$ cat config.mk
export PLATFORM = asap7
export DESIGN_NAME = lockstep_fault_ctrl
export DESIGN_NICKNAME = d
export VERILOG_FILES = /design/src/rtl/lockstep_pkg.sv /design/src/rtl/lockstep_cycle_timer.sv /design/src/rtl/lockstep_fault_ctrl.sv
export SDC_FILE = /design/constraint.sdc
export NUM_CORES = 1
export LEC_CHECK = 0
export CORE_MARGIN = 1
export CORE_UTILIZATION = 40
export CORNER = BC
export DETAILED_ROUTE_END_ITERATION = 8
export DONT_BUFFER_PORTS = 1
export SLEW_MARGIN = 20
export SYNTH_ARGS = -nofsm -noshare
export SYNTH_HDL_FRONTEND = slang
export SYNTH_SLANG_ARGS = --single-unit
$ cat constraint.sdc
# times in ps, capacitances in fF
create_clock -name clk_i -period 465 [get_ports clk_i]
set_input_delay 69.75 -clock clk_i [delete_from_list [all_inputs] [get_ports clk_i]]
set_output_delay 69.75 -clock clk_i [all_outputs]
set_load 10 [all_outputs]
$ cat src/rtl/lockstep_pkg.sv
// ---------------------------------------------------------------------------
// lockstep_pkg
// Shared types and constants for the lockstep fault controller:
//   - lsf_state_e : controller FSM state (3-bit; encoding is visible on state_o)
//   - ERR_*       : error-code constants logged into err_log_o
//   - max3 / cnt_width : elaboration helpers for counter sizing
// ---------------------------------------------------------------------------
package lockstep_pkg;

    typedef enum logic [2:0] {
        LSF_IDLE    = 3'd0,
        LSF_RESYNC  = 3'd1,
        LSF_INJECT  = 3'd2,
        LSF_ST_WAIT = 3'd3,
        LSF_RUN     = 3'd4,
        LSF_CAPTURE = 3'd5,
        LSF_RECOVER = 3'd6,
        LSF_FATAL   = 3'd7
    } lsf_state_e;

    // Comparator error-code class prefixes (upper half-word of the code).
    localparam logic [31:0] ERR_CMP_CLASS1 = 32'h0001_0000;
    localparam logic [31:0] ERR_CMP_CLASS2 = 32'h0002_0000;
    localparam logic [31:0] ERR_CMP_CLASS3 = 32'h0003_0000;
    localparam logic [31:0] ERR_CMP_CLASS4 = 32'h0004_0000;
    // Self-test injected fault never reached the comparator output.
    localparam logic [31:0] ERR_LATENT     = 32'h0005_0000;

    function automatic int max3(input int a, input int b, input int c);
        int m;
        m = (a > b) ? a : b;
        return (m > c) ? m : c;
    endfunction

    // Bits needed to hold 0..n, never less than 1.
    function automatic int cnt_width(input int n);
        return ($clog2(n + 1) < 1) ? 1 : $clog2(n + 1);
    endfunction

endpackage

$ cat src/rtl/lockstep_cycle_timer.sv
// ---------------------------------------------------------------------------
// lockstep_cycle_timer
// Loadable down-counter used to time the RECOVER, RESYNC and ST_WAIT phases.
// Loading N makes o_expired rise in the N-th cycle after the load edge, so a
// state that loads on entry and leaves on o_expired lasts exactly N cycles.
// Ports:
//   clk_i, rst_i   clock, asynchronous active-high reset
//   i_load         load strobe (takes priority over counting)
//   i_load_val     value loaded on i_load
//   o_expired      counter currently equals 1
// ---------------------------------------------------------------------------
module lockstep_cycle_timer
    import lockstep_pkg::*;
#(
    parameter int W = 5
) (
    input  logic         clk_i,
    input  logic         rst_i,
    input  logic         i_load,
    input  logic [W-1:0] i_load_val,
    output logic         o_expired
);

    logic [W-1:0] r_count;

    always_ff @(posedge clk_i or posedge rst_i) begin
        if (rst_i) begin
            r_count <= '0;
        end else if (i_load) begin
            r_count <= i_load_val;
        end else if (r_count != '0) begin
            r_count <= r_count - 1'b1;
        end
    end

    assign o_expired = (r_count == W'(1));

endmodule

$ cat src/rtl/lockstep_fault_ctrl.sv
// ---------------------------------------------------------------------------
// lockstep_fault_ctrl
// Boot / self-test / recovery sequencer for the dual-core lockstep pair.
// Boot releases the cores, resyncs, then proves the comparator works by
// injecting a fault and waiting for it on cmp_error_i. At runtime each
// comparator error is logged and answered by core reset + resync, until the
// retry budget runs out, after which the block sits in FATAL until rst_i.
// Ports:
//   clk_i, rst_i         clock, asynchronous active-high reset
//   start_i              leave IDLE and begin boot
//   cmp_error_i          comparator mismatch (ignored while cmp_mask_o=1)
//   cmp_error_code_i     error code, valid with cmp_error_i
//   clr_retry_i          clear the retry counter
//   inject_o             one-cycle fault-injection strobe
//   cmp_mask_o           comparator result masked
//   core_rst_o           reset request to both cores
//   run_o                pair operational and checked
//   fault_irq_o          one pulse per captured runtime error
//   fatal_o              sticky fatal
//   err_log_o, err_cnt_o last error code, saturating runtime error count
//   state_o              FSM state encoding
// ---------------------------------------------------------------------------
module lockstep_fault_ctrl
    import lockstep_pkg::*;
#(
    parameter int RST_CYCLES    = 16,
    parameter int RESYNC_CYCLES = 8,
    parameter int ST_TIMEOUT    = 4,
    parameter int MAX_RETRY     = 3
) (
    input  logic        clk_i,
    input  logic        rst_i,
    input  logic        start_i,
    input  logic        cmp_error_i,
    input  logic [31:0] cmp_error_code_i,
    input  logic        clr_retry_i,
    output logic        inject_o,
    output logic        cmp_mask_o,
    output logic        core_rst_o,
    output logic        run_o,
    output logic        fault_irq_o,
    output logic        fatal_o,
    output logic [31:0] err_log_o,
    output logic [7:0]  err_cnt_o,
    output logic [2:0]  state_o
);

    localparam int TW = cnt_width(max3(RST_CYCLES, RESYNC_CYCLES, ST_TIMEOUT));
    localparam int RW = cnt_width(MAX_RETRY);

    lsf_state_e    r_state;
    lsf_state_e    w_state_nxt;
    logic          r_st_done;
    logic [RW-1:0] r_retry;
    logic [31:0]   r_err_log;
    logic [7:0]    r_err_cnt;

    logic          w_tmr_load;
    logic [TW-1:0] w_tmr_val;
    logic          w_tmr_exp;
    logic          w_cap_err;
    logic          w_log_latent;
    logic          w_st_pass;
    logic          w_retry_inc;

    lockstep_cycle_timer #(.W(TW)) u_timer (
        .clk_i      (clk_i),
        .rst_i      (rst_i),
        .i_load     (w_tmr_load),
        .i_load_val (w_tmr_val),
        .o_expired  (w_tmr_exp)
    );

    always_ff @(posedge clk_i or posedge rst_i) begin
        if (rst_i) r_state <= LSF_IDLE;
        else       r_state <= w_state_nxt;
    end

    // Next state plus one-cycle strobes. The timer is loaded on the edge that
    // enters a timed state, so every timed state checks w_tmr_exp only.
    always_comb begin
        w_state_nxt  = r_state;
        w_tmr_load   = 1'b0;
        w_tmr_val    = '0;
        w_cap_err    = 1'b0;
        w_log_latent = 1'b0;
        w_st_pass    = 1'b0;
        w_retry_inc  = 1'b0;
        case (r_state)
            LSF_IDLE: begin
                if (start_i) begin
                    w_state_nxt = LSF_RESYNC;
                    w_tmr_load  = 1'b1;
                    w_tmr_val   = TW'(RESYNC_CYCLES);
                end
            end
            LSF_RESYNC: begin
                // Self-test is single-shot: recoveries skip straight to RUN.
                if (w_tmr_exp) w_state_nxt = r_st_done ? LSF_RUN : LSF_INJECT;
            end
            LSF_INJECT: begin
                w_state_nxt = LSF_ST_WAIT;
                w_tmr_load  = 1'b1;
                w_tmr_val   = TW'(ST_TIMEOUT);
            end
            LSF_ST_WAIT: begin
                // A fault seen in the last allowed cycle still counts as a pass.
                if (cmp_error_i) begin
                    w_st_pass   = 1'b1;
                    w_state_nxt = LSF_RUN;
                end else if (w_tmr_exp) begin
                    w_log_latent = 1'b1;
                    w_state_nxt  = LSF_FATAL;
                end
            end
            LSF_RUN: begin
                if (cmp_error_i) begin
                    w_cap_err   = 1'b1;
                    w_state_nxt = LSF_CAPTURE;
                end
            end
            LSF_CAPTURE: begin
                if (r_retry == RW'(MAX_RETRY)) begin
                    w_state_nxt = LSF_FATAL;
                end else begin
                    w_retry_inc = 1'b1;
                    w_state_nxt = LSF_RECOVER;
                    w_tmr_load  = 1'b1;
                    w_tmr_val   = TW'(RST_CYCLES);
                end
            end
            LSF_RECOVER: begin
                if (w_tmr_exp) begin
                    w_state_nxt = LSF_RESYNC;
                    w_tmr_load  = 1'b1;
                    w_tmr_val   = TW'(RESYNC_CYCLES);
                end
            end
            LSF_FATAL: w_state_nxt = LSF_FATAL;
            default:   w_state_nxt = LSF_IDLE;
        endcase
    end

    always_ff @(posedge clk_i or posedge rst_i) begin
        if (rst_i) begin
            r_st_done <= 1'b0;
            r_retry   <= '0;
            r_err_log <= '0;
            r_err_cnt <= '0;
        end else begin
            if (w_st_pass) r_st_done <= 1'b1;

            // The increment only happens in CAPTURE, so it naturally beats a
            // clear arriving in the same cycle; FATAL freezes the counter.
            if (w_retry_inc)
                r_retry <= r_retry + 1'b1;
            else if (clr_retry_i && r_state != LSF_FATAL && r_state != LSF_CAPTURE)
                r_retry <= '0;

            if (w_cap_err)         r_err_log <= cmp_error_code_i;
            else if (w_log_latent) r_err_log <= ERR_LATENT;

            if (w_cap_err && r_err_cnt != 8'hFF) r_err_cnt <= r_err_cnt + 8'd1;
        end
    end

    assign state_o     = r_state;
    assign inject_o    = (r_state == LSF_INJECT);
    assign run_o       = (r_state == LSF_RUN);
    assign fault_irq_o = (r_state == LSF_CAPTURE);
    assign fatal_o     = (r_state == LSF_FATAL);
    assign core_rst_o  = (r_state == LSF_IDLE) || (r_state == LSF_RECOVER) ||
                         (r_state == LSF_FATAL);
    assign cmp_mask_o  = (r_state == LSF_IDLE) || (r_state == LSF_RESYNC) ||
                         (r_state == LSF_CAPTURE) || (r_state == LSF_RECOVER) ||
                         (r_state == LSF_FATAL);
    assign err_log_o   = r_err_log;
    assign err_cnt_o   = r_err_cnt;

endmodule

$ cat asap7_excerpts/config.mk
# Excerpt of asap7/config.mk
# A value set with ?= is a default, which the design's own settings replace.
export DONT_USE_CELLS          = *x1p*_ASAP7* *xp*_ASAP7*
export DONT_USE_CELLS          += SDF* ICG*
export PLACE_DENSITY ?= 0.60
export MIN_ROUTING_LAYER       ?= M2
export MIN_CLK_ROUTING_LAYER   ?= M4
export MAX_ROUTING_LAYER       ?= M7
$ cat asap7_excerpts/tech.lef
# Excerpt of asap7/lef/asap7_tech_1x_201209.lef
LAYER M1
  TYPE ROUTING ;
  DIRECTION VERTICAL ;
  PITCH 0.036 ;
  WIDTH 0.018 ;
END M1
LAYER M2
  TYPE ROUTING ;
  DIRECTION HORIZONTAL ;
  WIDTH 0.018 ;
  PITCH 0.045 0.036 ;
END M2
LAYER M3
  TYPE ROUTING ;
  DIRECTION VERTICAL ;
  PITCH 0.036 ;
  WIDTH 0.018 ;
END M3
LAYER M4
  TYPE ROUTING ;
  DIRECTION HORIZONTAL ;
  PITCH 0.048 ;
  WIDTH 0.024 ;
END M4
LAYER M5
  TYPE ROUTING ;
  DIRECTION VERTICAL ;
  PITCH 0.048 ;
  WIDTH 0.024 ;
END M5
LAYER M6
  TYPE ROUTING ;
  DIRECTION HORIZONTAL ;
  PITCH 0.064 ;
  WIDTH 0.032 ;
END M6
LAYER M7
  TYPE ROUTING ;
  DIRECTION VERTICAL ;
  PITCH 0.064 ;
  WIDTH 0.032 ;
  TYPE ROUTING ;
  DIRECTION VERTICAL ;
END M7
# Excerpt of asap7/lef/asap7sc7p5t_28_R_1x_220121a.lef
SITE asap7sc7p5t
  CLASS CORE ;
  SIZE 0.054 BY 0.270 ;
END asap7sc7p5t
$ cat asap7_excerpts/setRC.tcl
# Excerpt of asap7/setRC.tcl
# Resistance in kohm and capacitance in fF, per um of wire. Final timing uses extracted values instead.
set_layer_rc -layer M2 -resistance 4.62311E-02 -capacitance 1.84542E-01
set_layer_rc -layer M3 -resistance 3.63251E-02 -capacitance 1.53955E-01
set_layer_rc -layer M4 -resistance 2.03083E-02 -capacitance 1.89434E-01
set_layer_rc -layer M5 -resistance 1.93005E-02 -capacitance 1.71593E-01
set_layer_rc -layer M6 -resistance 1.18619E-02 -capacitance 1.76146E-01
set_layer_rc -layer M7 -resistance 1.25311E-02 -capacitance 1.47030E-01
set_wire_rc -signal -resistance 3.23151E-02 -capacitance 1.73323E-01
set_wire_rc -clock -resistance 5.13971E-02 -capacitance 1.44549E-01
$ cat asap7_excerpts/cells.lib
/* An excerpt, not the whole library; the values are those that the flow read. Cells: for some kinds
   of gate, the type with the most instances after synthesis of run 1. It also covers part of the
   worst setup path after layout of run 1. Delay tables are given for some arcs of that path.
   Further tables are examples, with their first few index points only. All files have the units and
   conditions of the first. Everything else is left out. */
/* asap7/lib/NLDM/asap7sc7p5t_AO_RVT_FF_nldm_211120.lib.gz */
library (asap7sc7p5t_AO_RVT_FF_nldm_211120) {
  delay_model : table_lookup;
  capacitive_load_unit (1,ff);
  leakage_power_unit : "1pW";
  time_unit : "1ps";
  voltage_unit : "1V";
  nom_temperature : 0;
  nom_voltage : 0.77;
  operating_conditions (PVT_0P77V_0C) {
    process : 1;
    temperature : 0;
    voltage : 0.77;
  }
  cell (AO32x1_ASAP7_75t_R) {
    area : 0.11664;
    leakage_power () {
      value : 81.0493;
    }
    pin (Y) {
      direction : output;
      function : "(A1 * A2 * A3) + (B1 * B2)";
    }
    pin (A1) {
      direction : input;
      capacitance : 0.555933;
    }
    pin (A2) {
      direction : input;
      capacitance : 0.469737;
    }
    pin (A3) {
      direction : input;
      capacitance : 0.517448;
    }
    pin (B1) {
      direction : input;
      capacitance : 0.485909;
    }
    pin (B2) {
      direction : input;
      capacitance : 0.443089;
    }
  }
}
/* asap7/lib/NLDM/asap7sc7p5t_INVBUF_RVT_FF_nldm_220122.lib.gz */
library (asap7sc7p5t_INVBUF_RVT_FF_nldm_211120) {
  lu_table_template (delay_template_7x7_x1) {
    variable_1 : input_net_transition;
    variable_2 : total_output_net_capacitance;
  }
  cell (BUFx2_ASAP7_75t_R) {
    area : 0.0729;
    leakage_power () {
      value : 86.9786;
    }
    pin (Y) {
      direction : output;
      function : "A";
    }
    pin (A) {
      direction : input;
      capacitance : 0.577042;
    }
  }
  cell (BUFx3_ASAP7_75t_R) {
    area : 0.08748;
    pin (Y) {
      direction : output;
      function : "A";
      timing () {
        related_pin : "A";
        timing_sense : positive_unate;
        timing_type : combinational;
        cell_fall (delay_template_7x7_x1) {
          index_1 ("5, 10, 20, 40, 80, 160, 320");
          index_2 ("1.44, 2.88, 5.76, 11.52, 23.04, 46.08, 92.16");
          values ( \
            "12.1753, 13.7857, 16.5021, 21.2998, 30.376, 48.2728, 83.9723", \
            "13.7892, 15.4008, 18.1104, 22.91, 31.9999, 49.9048, 85.5989", \
            "16.8735, 18.4813, 21.196, 26.0084, 35.091, 52.977, 88.6855", \
            "21.4569, 23.1935, 26.0286, 30.9357, 40.0614, 57.9568, 93.6266", \
            "27.9178, 29.7985, 32.795, 37.8172, 47.0131, 64.9496, 100.498", \
            "36.7644, 38.8452, 42.1467, 47.4446, 56.6964, 74.5096, 110.114", \
            "49.6091, 51.953, 55.6697, 61.3955, 71.0156, 88.8578, 124.479" \
          );
        }
      }
    }
    pin (A) {
      direction : input;
      capacitance : 0.693513;
    }
  }
  cell (INVx1_ASAP7_75t_R) {
    area : 0.04374;
    leakage_power () {
      value : 32.6162;
    }
    pin (Y) {
      direction : output;
      function : "!A";
    }
    pin (A) {
      direction : input;
      capacitance : 0.683716;
    }
  }
}
/* asap7/lib/NLDM/asap7sc7p5t_SIMPLE_RVT_FF_nldm_211120.lib.gz */
library (asap7sc7p5t_SIMPLE_RVT_FF_nldm_250407) {
  lu_table_template (delay_template_7x7) {
    variable_1 : input_net_transition;
    variable_2 : total_output_net_capacitance;
  }
  cell (NOR2x1_ASAP7_75t_R) {
    area : 0.08748;
    cell_leakage_power : 45.8729;
    leakage_power () {
      value : 45.8729;
    }
    pin (Y) {
      direction : output;
      function : "(!A * !B)";
      timing () {
        related_pin : "B";
        timing_sense : negative_unate;
        timing_type : combinational;
        cell_rise (delay_template_7x7) {
          index_1 ("5, 10, 20, 40, 80, 160, 320");
          index_2 ("0.72, 1.44, 2.88, 5.76, 11.52, 23.04, 46.08");
          values ( \
            "5.97304, 7.93538, 11.7201, 19.1487, 33.8854, 63.3077, 122.093", \
            "7.35075, 9.4301, 13.2457, 20.7021, 35.4657, 64.9064, 123.721", \
            "9.11875, 11.9025, 16.3684, 23.8618, 38.6546, 68.128, 126.977", \
            "11.4874, 15.1058, 20.9371, 30.0901, 45.1159, 74.5354, 133.43", \
            "14.5919, 19.3293, 27.0275, 39.0425, 57.5385, 87.6138, 146.398", \
            "18.7822, 24.9336, 34.8863, 50.7146, 75.1764, 112.421, 172.605", \
            "24.3169, 32.3296, 45.2711, 65.9873, 98.0907, 147.468, 222.148" \
          );
        }
      }
    }
    pin (A) {
      direction : input;
      capacitance : 1.08944;
    }
    pin (B) {
      direction : input;
      capacitance : 1.10419;
    }
  }
}
/* asap7/lib/NLDM/asap7sc7p5t_SEQ_RVT_FF_nldm_220123.lib */
library (asap7sc7p5t_SEQ_RVT_FF_nldm_220123) {
  lu_table_template (delay_template_7x7) {
    variable_1 : input_net_transition;
    variable_2 : total_output_net_capacitance;
  }
  power_lut_template (passive_power_template_7x1) {
    variable_1 : input_transition_time;
  }
  cell (DFFASRHQNx1_ASAP7_75t_R) {
    area : 0.37908;
    leakage_power () {
      value : 190.671;
    }
    pin (QN) {
      direction : output;
      function : "IQN";
      timing () {
        related_pin : "CLK";
        timing_sense : non_unate;
        timing_type : rising_edge;
        cell_fall (delay_template_7x7) {
          index_1 ("5, 10, 20, 40, 80, 160, 320");
          index_2 ("0.72, 1.44, 2.88, 5.76, 11.52, 23.04, 46.08");
          values ( \
            "36.5224, 40.4407, 46.7566, 56.3899, 71.9257, 99.6584, 153.253", \
            "38.0546, 41.9779, 48.2945, 57.9249, 73.4601, 101.169, 154.744", \
            "40.8568, 44.7739, 51.0991, 60.73, 76.2625, 103.966, 157.508", \
            "45.0069, 48.9207, 55.2367, 64.8754, 80.4174, 108.155, 161.747", \
            "50.5199, 54.4289, 60.7485, 70.3828, 85.9414, 113.695, 167.257", \
            "57.7569, 61.6462, 67.9493, 77.5765, 93.1119, 120.851, 174.49", \
            "66.8251, 70.6945, 76.9778, 86.5942, 102.135, 129.85, 183.41" \
          );
        }
      }
    }
    pin (CLK) {
      direction : input;
      capacitance : 0.503152;
      internal_power () {
        when : "(!D * !RESETN * !SETN * !QN)";
        rise_power (passive_power_template_7x1) {
          index_1 ("5, 10");
          values ( \
            "0.3345, 0.32966" \
          );
        }
      }
    }
    pin (D) {
      direction : input;
      capacitance : 0.623429;
    }
    pin (RESETN) {
      direction : input;
      capacitance : 0.802909;
    }
    pin (SETN) {
      direction : input;
      capacitance : 1.16446;
    }
    ff (IQN,IQNN) {
      clear : "!SETN";
      clocked_on : "CLK";
      next_state : "!D";
      preset : "!RESETN";
    }
  }
}
The excerpt's cells in the synthesized netlist of run 1
{"cell_type": "INVx1", "n": 53, "total_area_um2": 2.318}
{"cell_type": "DFFASRHQNx1", "n": 51, "total_area_um2": 19.333}
{"cell_type": "AO32x1", "n": 32, "total_area_um2": 3.732}
{"cell_type": "NOR2x1", "n": 10, "total_area_um2": 0.875}
{"cell_type": "BUFx2", "n": 9, "total_area_um2": 0.656}
{"cell_type": "BUFx3", "n": 3, "total_area_um2": 0.262}
{"cell_type": "types not in the excerpt (26)", "n": 85, "total_area_um2": 9.185}
{"cell_type": "all cells", "n": 243, "total_area_um2": 36.363}

Worst setup path after layout of run 1, arc by arc
Extracted parasitics: loads include the wires, and delays are computed at the effective capacitance, not at the whole load.
{"block": "layout_path_start", "path_type": "register -> output", "launch_clk_at_ps": 41.7}
{"cell_type": "DFFASRHQNx1", "pins": "CLK->QN", "edge_in_out": "rise->fall", "input_wire_delay_ps": 0.0, "in_slew_ps": 32.8, "fanout": 17, "output_load_fF": 14.59, "cell_delay_ps": 85.4, "t_out_ps": 127.2}
{"cell_type": "NAND2x1", "pins": "A->Y", "edge_in_out": "fall->rise", "input_wire_delay_ps": 2.0, "in_slew_ps": 86.0, "fanout": 3, "output_load_fF": 2.62, "cell_delay_ps": 33.3, "t_out_ps": 162.5}
{"cell_type": "NOR2x1", "pins": "B->Y", "edge_in_out": "rise->fall", "input_wire_delay_ps": 0.1, "in_slew_ps": 37.1, "fanout": 1, "output_load_fF": 0.71, "cell_delay_ps": 10.7, "t_out_ps": 173.4}
{"cell_type": "BUFx3", "pins": "A->Y", "edge_in_out": "fall->fall", "input_wire_delay_ps": 0.0, "in_slew_ps": 20.2, "fanout": 32, "output_load_fF": 30.78, "cell_delay_ps": 30.5, "t_out_ps": 203.9}
{"cell_type": "NOR2x1", "pins": "B->Y", "edge_in_out": "fall->rise", "input_wire_delay_ps": 18.1, "in_slew_ps": 81.2, "fanout": 1, "output_load_fF": 10.14, "cell_delay_ps": 52.8, "t_out_ps": 274.8}
{"block": "layout_capture", "arrival_time_ps": 275.8, "t_required_ps": 395.2, "setup_slack_ps": 119.5}

==> results of run 1 <==
## stage by stage
step | hold WS (ps) | utilization [%] | cells
floorplan | 37.2 | - | 293
global route | 19.0 | 44.3 | 356
finish | 22.3 | 44.3 | 356
CTS | 21.4 | 44.3 | 356
detailed placement | 40.8 | 43.8 | 349
global placement | 40.6 | 43.8 | 349
## state kept, by name, summed over array words and instances, names as in the netlist
name	count
err_log_o	32
err_cnt_o	8
u_timer.r_count	5
state_o	3
r_retry	2
r_st_done	1
## path summary, 6_finish.rpt
path / from / to / slack [ps] / cells past startpoint
min in group asynchronous: rst_i / err_log_o[27] / 41 / 2
hold / removal: cmp_error_code_i[16] / err_log_o[16] / 22 / 2
hold reg to reg: err_log_o[18] / err_log_o[18] / 41 / 1
setup / recovery: state_o[1] / cmp_mask_o / 119 / 4
setup reg to reg: state_o[2] / err_log_o[12] / 182 / 4
max in group asynchronous: rst_i / r_retry[1] / 389 / 2
## cell families (layout without fill, tap and decap cells)
group / count (synthesis) / after routing / synth area share [%]
AOI/OAI and AO/OA: 68 / 68 / 21.7
DFF: 51 / 51 / 53.2
other: 1 / 51 / 0.120
and+or+nand+nor: 48 / 48 / 12.5
buffers and inverters: 71 / 64 / 10.7
xor gates and xnor gates: 4 / 4 / 1.76
## worst register-to-register path: stages, from the launching register on
cell and delay, ps:
DFFASRHQNx1 80, INVx1 68, OR4x1 42, OA21x2 37
AO32x1 54
## cell type report
| type | count | area (sq um) |
|---|---|---|
| clock buffer | 5 | 0.365 |
| clock inverter | 2 | 0.160 |
| fill | 461 | 50.0 |
| inverter | 55 | 2.43 |
| multi-input combinational | 120 | 13.1 |
| sequential | 51 | 19.3 |
| tap | 70 | 2.04 |
| tie | 51 | 2.23 |
| timing repair buffer | 2 | 0.175 |
## layer usage
| metal | part of all wire, % | global-route usage, % | wire length (microns) |
|---|---|---|---|
| M7 | 0 | 0 | 0 |
| M6 | 0 | 0 | 0 |
| M5 | 4.7 | 1.95 | 33 |
| M4 | 12 | 3.02 | 81 |
| M3 | 43 | 11.1 | 299 |
| M2 | 40 | 15.3 | 282 |
## cell usage after synthesis, drive strengths merged (3+ instances only)
cell type  count
AND2           6
AND3           5
AO21           9
AO32          32
AOI21          3
AOI22          3
BUF           16
DFFASRHQN     51
INV           55
NAND2          6
NOR2          10
OA21           6
OA211          6
OAI21          3
OR2            3
OR3            8
OR4            6
XNOR2          4
## power breakdown
group | switching, mW | internal (mW) | leakage (nW)
Sequential | 0.0663 | 0.255 | 5.81
Combinational | 0.375 | 0.138 | 9.36
Clock | 0.0528 | 0.0176 | 0.332
Total | 0.494 | 0.410 | 15.5
==> results.toml, run 1 <==
[status]
outcome = "finished clean"

[timing]
worst_pin_slew_ps = 123
fin_crit_sh_pct = 74.3
rsz0062_at_grt = "no"
worst_slack_ps = 119
fin_worst_skew_ps = 4.38
tns_ps = 0
relSlewSlack_pct = 61.6
fmax_ghz = 2.89
maxSlewViolCount = 0
hold_viol = 0
min_period_ps = 346
finalSetupViolations = 0

[clocking]
cts.sinks = 51
clock_latency_ps = 42
clockBufferDepth = 2
clock-root-buffer = "BUFx2"
postCtsHoldBufs = 0
cts_buffers = 5
cts_tree = "done"
htree_levels = 2
post-cts-setup-buffers = 0
cts_resized = 0
path_clk_slew_ps = 34

[pwr]
power_density_nw_per_um2 = 22700
p_total_mw = 0.904
p_leak_nw = 15.5
worst_ir_drop_vdd_v = 0.00456

[drt]
wl_per_cell_microns = 1.96
postRouteAntennaNets = 0
first_pass_iters = 3
vias_per_cell = 6.83
routed_wl_microns = 697
num_vias = 2432
route.detailed.drc = 0
drt_iter0_markers = 60

[placement]
place_congestion = 0.507
port_buffers = 0
pre_cts_slack_ps = 182
dp_hpwl_microns = 503
placedInstanceArea_sq_um = 39.3

[synthesis]
async_flop_share_pct = 100
synthDominantAreaCellType = "DFFASRHQNx1"
synth_area_sq_um = 36.4
synth_top_area_share_pct = 53.2
ys.warnings.count = 1
synthCells = 243
yosys_most_used_dff = "DFFASRHQNx1"
synth_cell_types = 32
synth_area_per_cell_sq_um = 0.150
ys_seq_area_share_pct = 53.2
ys_ff_latch = 51
synth_area_leaders = "DFFASRHQNx1 53%, AO32x1 10%, INVx1 6.4%"

[floorplanning]
die_area_sq_um = 133
initial_core_util_pct = 40.5
core_sq_um = 89.8
fp.dieW_microns = 11.5
rows = 35
die_h_microns = 11.5
io_pins = 86

[grt]
grt-ovfl-total = 0
grtUsageTotal_pct = 6.33
grt_pass1_vias = 2159
grt_max_degree = 52
grt_pass1_wl_microns = 1110

[worst_setup_path]
cpMostUsedCell = "NOR2x1"
start_kind = "flop"
crit_family = "simple AND/OR/NAND/NOR gates"
cpPeakStageDelay_ps = 85
cp.arrival_ps = 276
end_kind = "output pin"
cp_slowest_cell = "DFFASRHQNx1"
crit_path_cell_trace = "NAND2x1 -> NOR2x1 -> BUFx3 -> NOR2x1"
path_buf_inv = 1
critPathKind = "flop to output pin"
path_max_fanout = 32
critPathRequiredTime_ps = 395

[finish]
area_growth_pct = 9.50
fin_area_sq_um = 39.8
diodes = 0
drive_above_1_share_pct = 14.3
final_common_cell = "INVx1"
fin_nets = 323
mostFrequentLayoutCells = "53 x INVx1, 51 x DFFASRHQNx1, 51 x TIEHIx1"

[worst_hold_path]
holdCritPathClass = "input pin to flop"

[run]
max_cap_viol_count = 0
No activity file was read; power rests on OpenSTA's default activity.
==> run 2, diff against run 1 <==
==> constraint.sdc (replaced) <==
# times in ps, capacitances in fF
create_clock -name clk_i -period 303 [get_ports clk_i]
set_input_delay 45.45 -clock clk_i [delete_from_list [all_inputs] [get_ports clk_i]]
set_output_delay 45.45 -clock clk_i [all_outputs]
set_load 10 [all_outputs]
==> results.toml, run 2 (synthesis gave the netlist of run 1 again) <==
[clocking]
post-cts-setup-buffers = 0
clock-root-buffer = "BUFx2"
htree_levels = 2
cts.sinks = 51
cts_buffers = 5
path_clk_slew_ps = 34
clockBufferDepth = 2
clock_latency_ps = 41
cts_tree = "done"

[timing]
maxSlewViolCount = 0
finalSetupViolations = 0
rsz0062_at_grt = "no"
relSlewSlack_pct = 61.0
min_period_ps = 285
worst_pin_slew_ps = 125
hold_ws_ps = 4.03
tns_ps = 0
worst_slack_ps = 17.5
fmax_ghz = 3.50
fin_worst_skew_ps = 3.58
fin_crit_sh_pct = 94.2
hold_viol = 0

[floorplanning]
die_area_sq_um = 133
core_sq_um = 89.8
rows = 35
initial_core_util_pct = 40.5
fp.dieW_microns = 11.5
io_pins = 86
die_h_microns = 11.5

[worst_setup_path]
reg2reg_from = "state_o[1]"
path_max_fanout = 17
critPathKind = "flop to output pin"
end_kind = "output pin"
start_kind = "flop"
critPathLaunch = "state_o[1]"
critPathRequiredTime_ps = 258
cp.arrival_ps = 240

[placement]
place_congestion = 0.497
dp_hpwl_microns = 505
pre_cts_slack_ps = 68.9
port_buffers = 0
placedInstanceArea_sq_um = 39.6

[grt]
grt-ovfl-total = 0
top_usage_layer = "M2"
grt_pass1_vias = 2202
m3_usage_pct = 11.5
grt_use_m2_pct = 14.8
grt_pass1_wl_microns = 1120
grt_max_degree = 52
grtUsageTotal_pct = 6.41
gr-usage-m4_pct = 3.26

[drt]
num_vias = 2618
postRouteAntennaNets = 0
vias_per_cell = 6.51
wl_m3_microns = 335
routed_wl_microns = 732
route.detailed.drc = 0
drt_iter0_markers = 68
first_pass_iters = 4
wl_m4_microns = 89
drt-m2-wl_microns = 278
wl_per_cell_microns = 1.82

[finish]
diodes = 0
fin_nets = 368
largest_reg_flops = 32
mostFrequentLayoutCells = "53 x INVx1, 51 x DFFASRHQNx1, 51 x TIEHIx1"
fin_area_sq_um = 43.4
drive_above_1_share_pct = 26.2
final_common_cell = "INVx1"
post-route-util_pct = 48.3
area_growth_pct = 19.3

[worst_hold_path]
hp-start = "cmp_error_i"
holdCritPathClass = "input pin to flop"

[pwr]
worst_ir_drop_vdd_v = 0.00751
p_leak_nw = 17.9
power_density_nw_per_um2 = 33600

[run]
max_cap_viol_count = 0

[status]
outcome = "finished clean"
## run 2: cell type report
| class | instances | area [sq um] |
|---|---|---|
| clock buffer | 7 | 0.671 |
| clock inverter | 1 | 0.0875 |
| fill | 460 | 46.4 |
| inverter | 55 | 2.43 |
| multi-input combinational | 120 | 13.1 |
| sequential | 51 | 19.3 |
| tap | 70 | 2.04 |
| tie | 51 | 2.23 |
| timing repair buffer | 47 | 3.51 |
## run 2: path summary, 6_finish.rpt
check,end,slack (ps),cells after the start
setup / recovery,cmp_mask_o,18,4
hold / removal,err_log_o[2],4,1
setup reg to reg,err_log_o[4],60,5
hold reg to reg,r_st_done,40,1
max in group asynchronous,err_cnt_o[3],247,2
min in group asynchronous,err_log_o[22],18,2
## run 2: metrics by stage
step                instances  power (mW)
detailed placement        353        1.31
CTS                       363        1.44
floorplan                 293        1.27
finish                    402        1.46
global route              402        1.50
global placement          353        1.30
## run 2: timing repair
action | CTS | global route
resized for setup | 0 | 0
endpoints found under the hold margin | 2 | 31
hold buffers | 2 | 39
## run 2: worst max-delay path, stage by stage (launching register included)
cell and delay [ps]:
DFFASRHQNx1 85, INVx2 52, AND2x2 27, NOR2x1 9, BUFx3 21
## run 2: power by group
group / switching [mW] / internal, mW / leakage, nW / total, mW
Sequential: 0.0915 / 0.391 / 5.81 / 0.482
Clock: 0.0804 / 0.0516 / 0.554 / 0.132
Combinational: 0.597 / 0.246 / 11.5 / 0.843
Total: 0.769 / 0.689 / 17.9 / 1.46
## run 2: layer usage
| layer | vias up | part of all wire, % |
|---|---|---|
| M1 | 963 | - |
| M2 | 1424 | 38 |
| M3 | 190 | 46 |
| M4 | 41 | 12 |
| M5 | 0 | 4.0 |
| M6 | 0 | 0 |
| M7 | - | 0 |
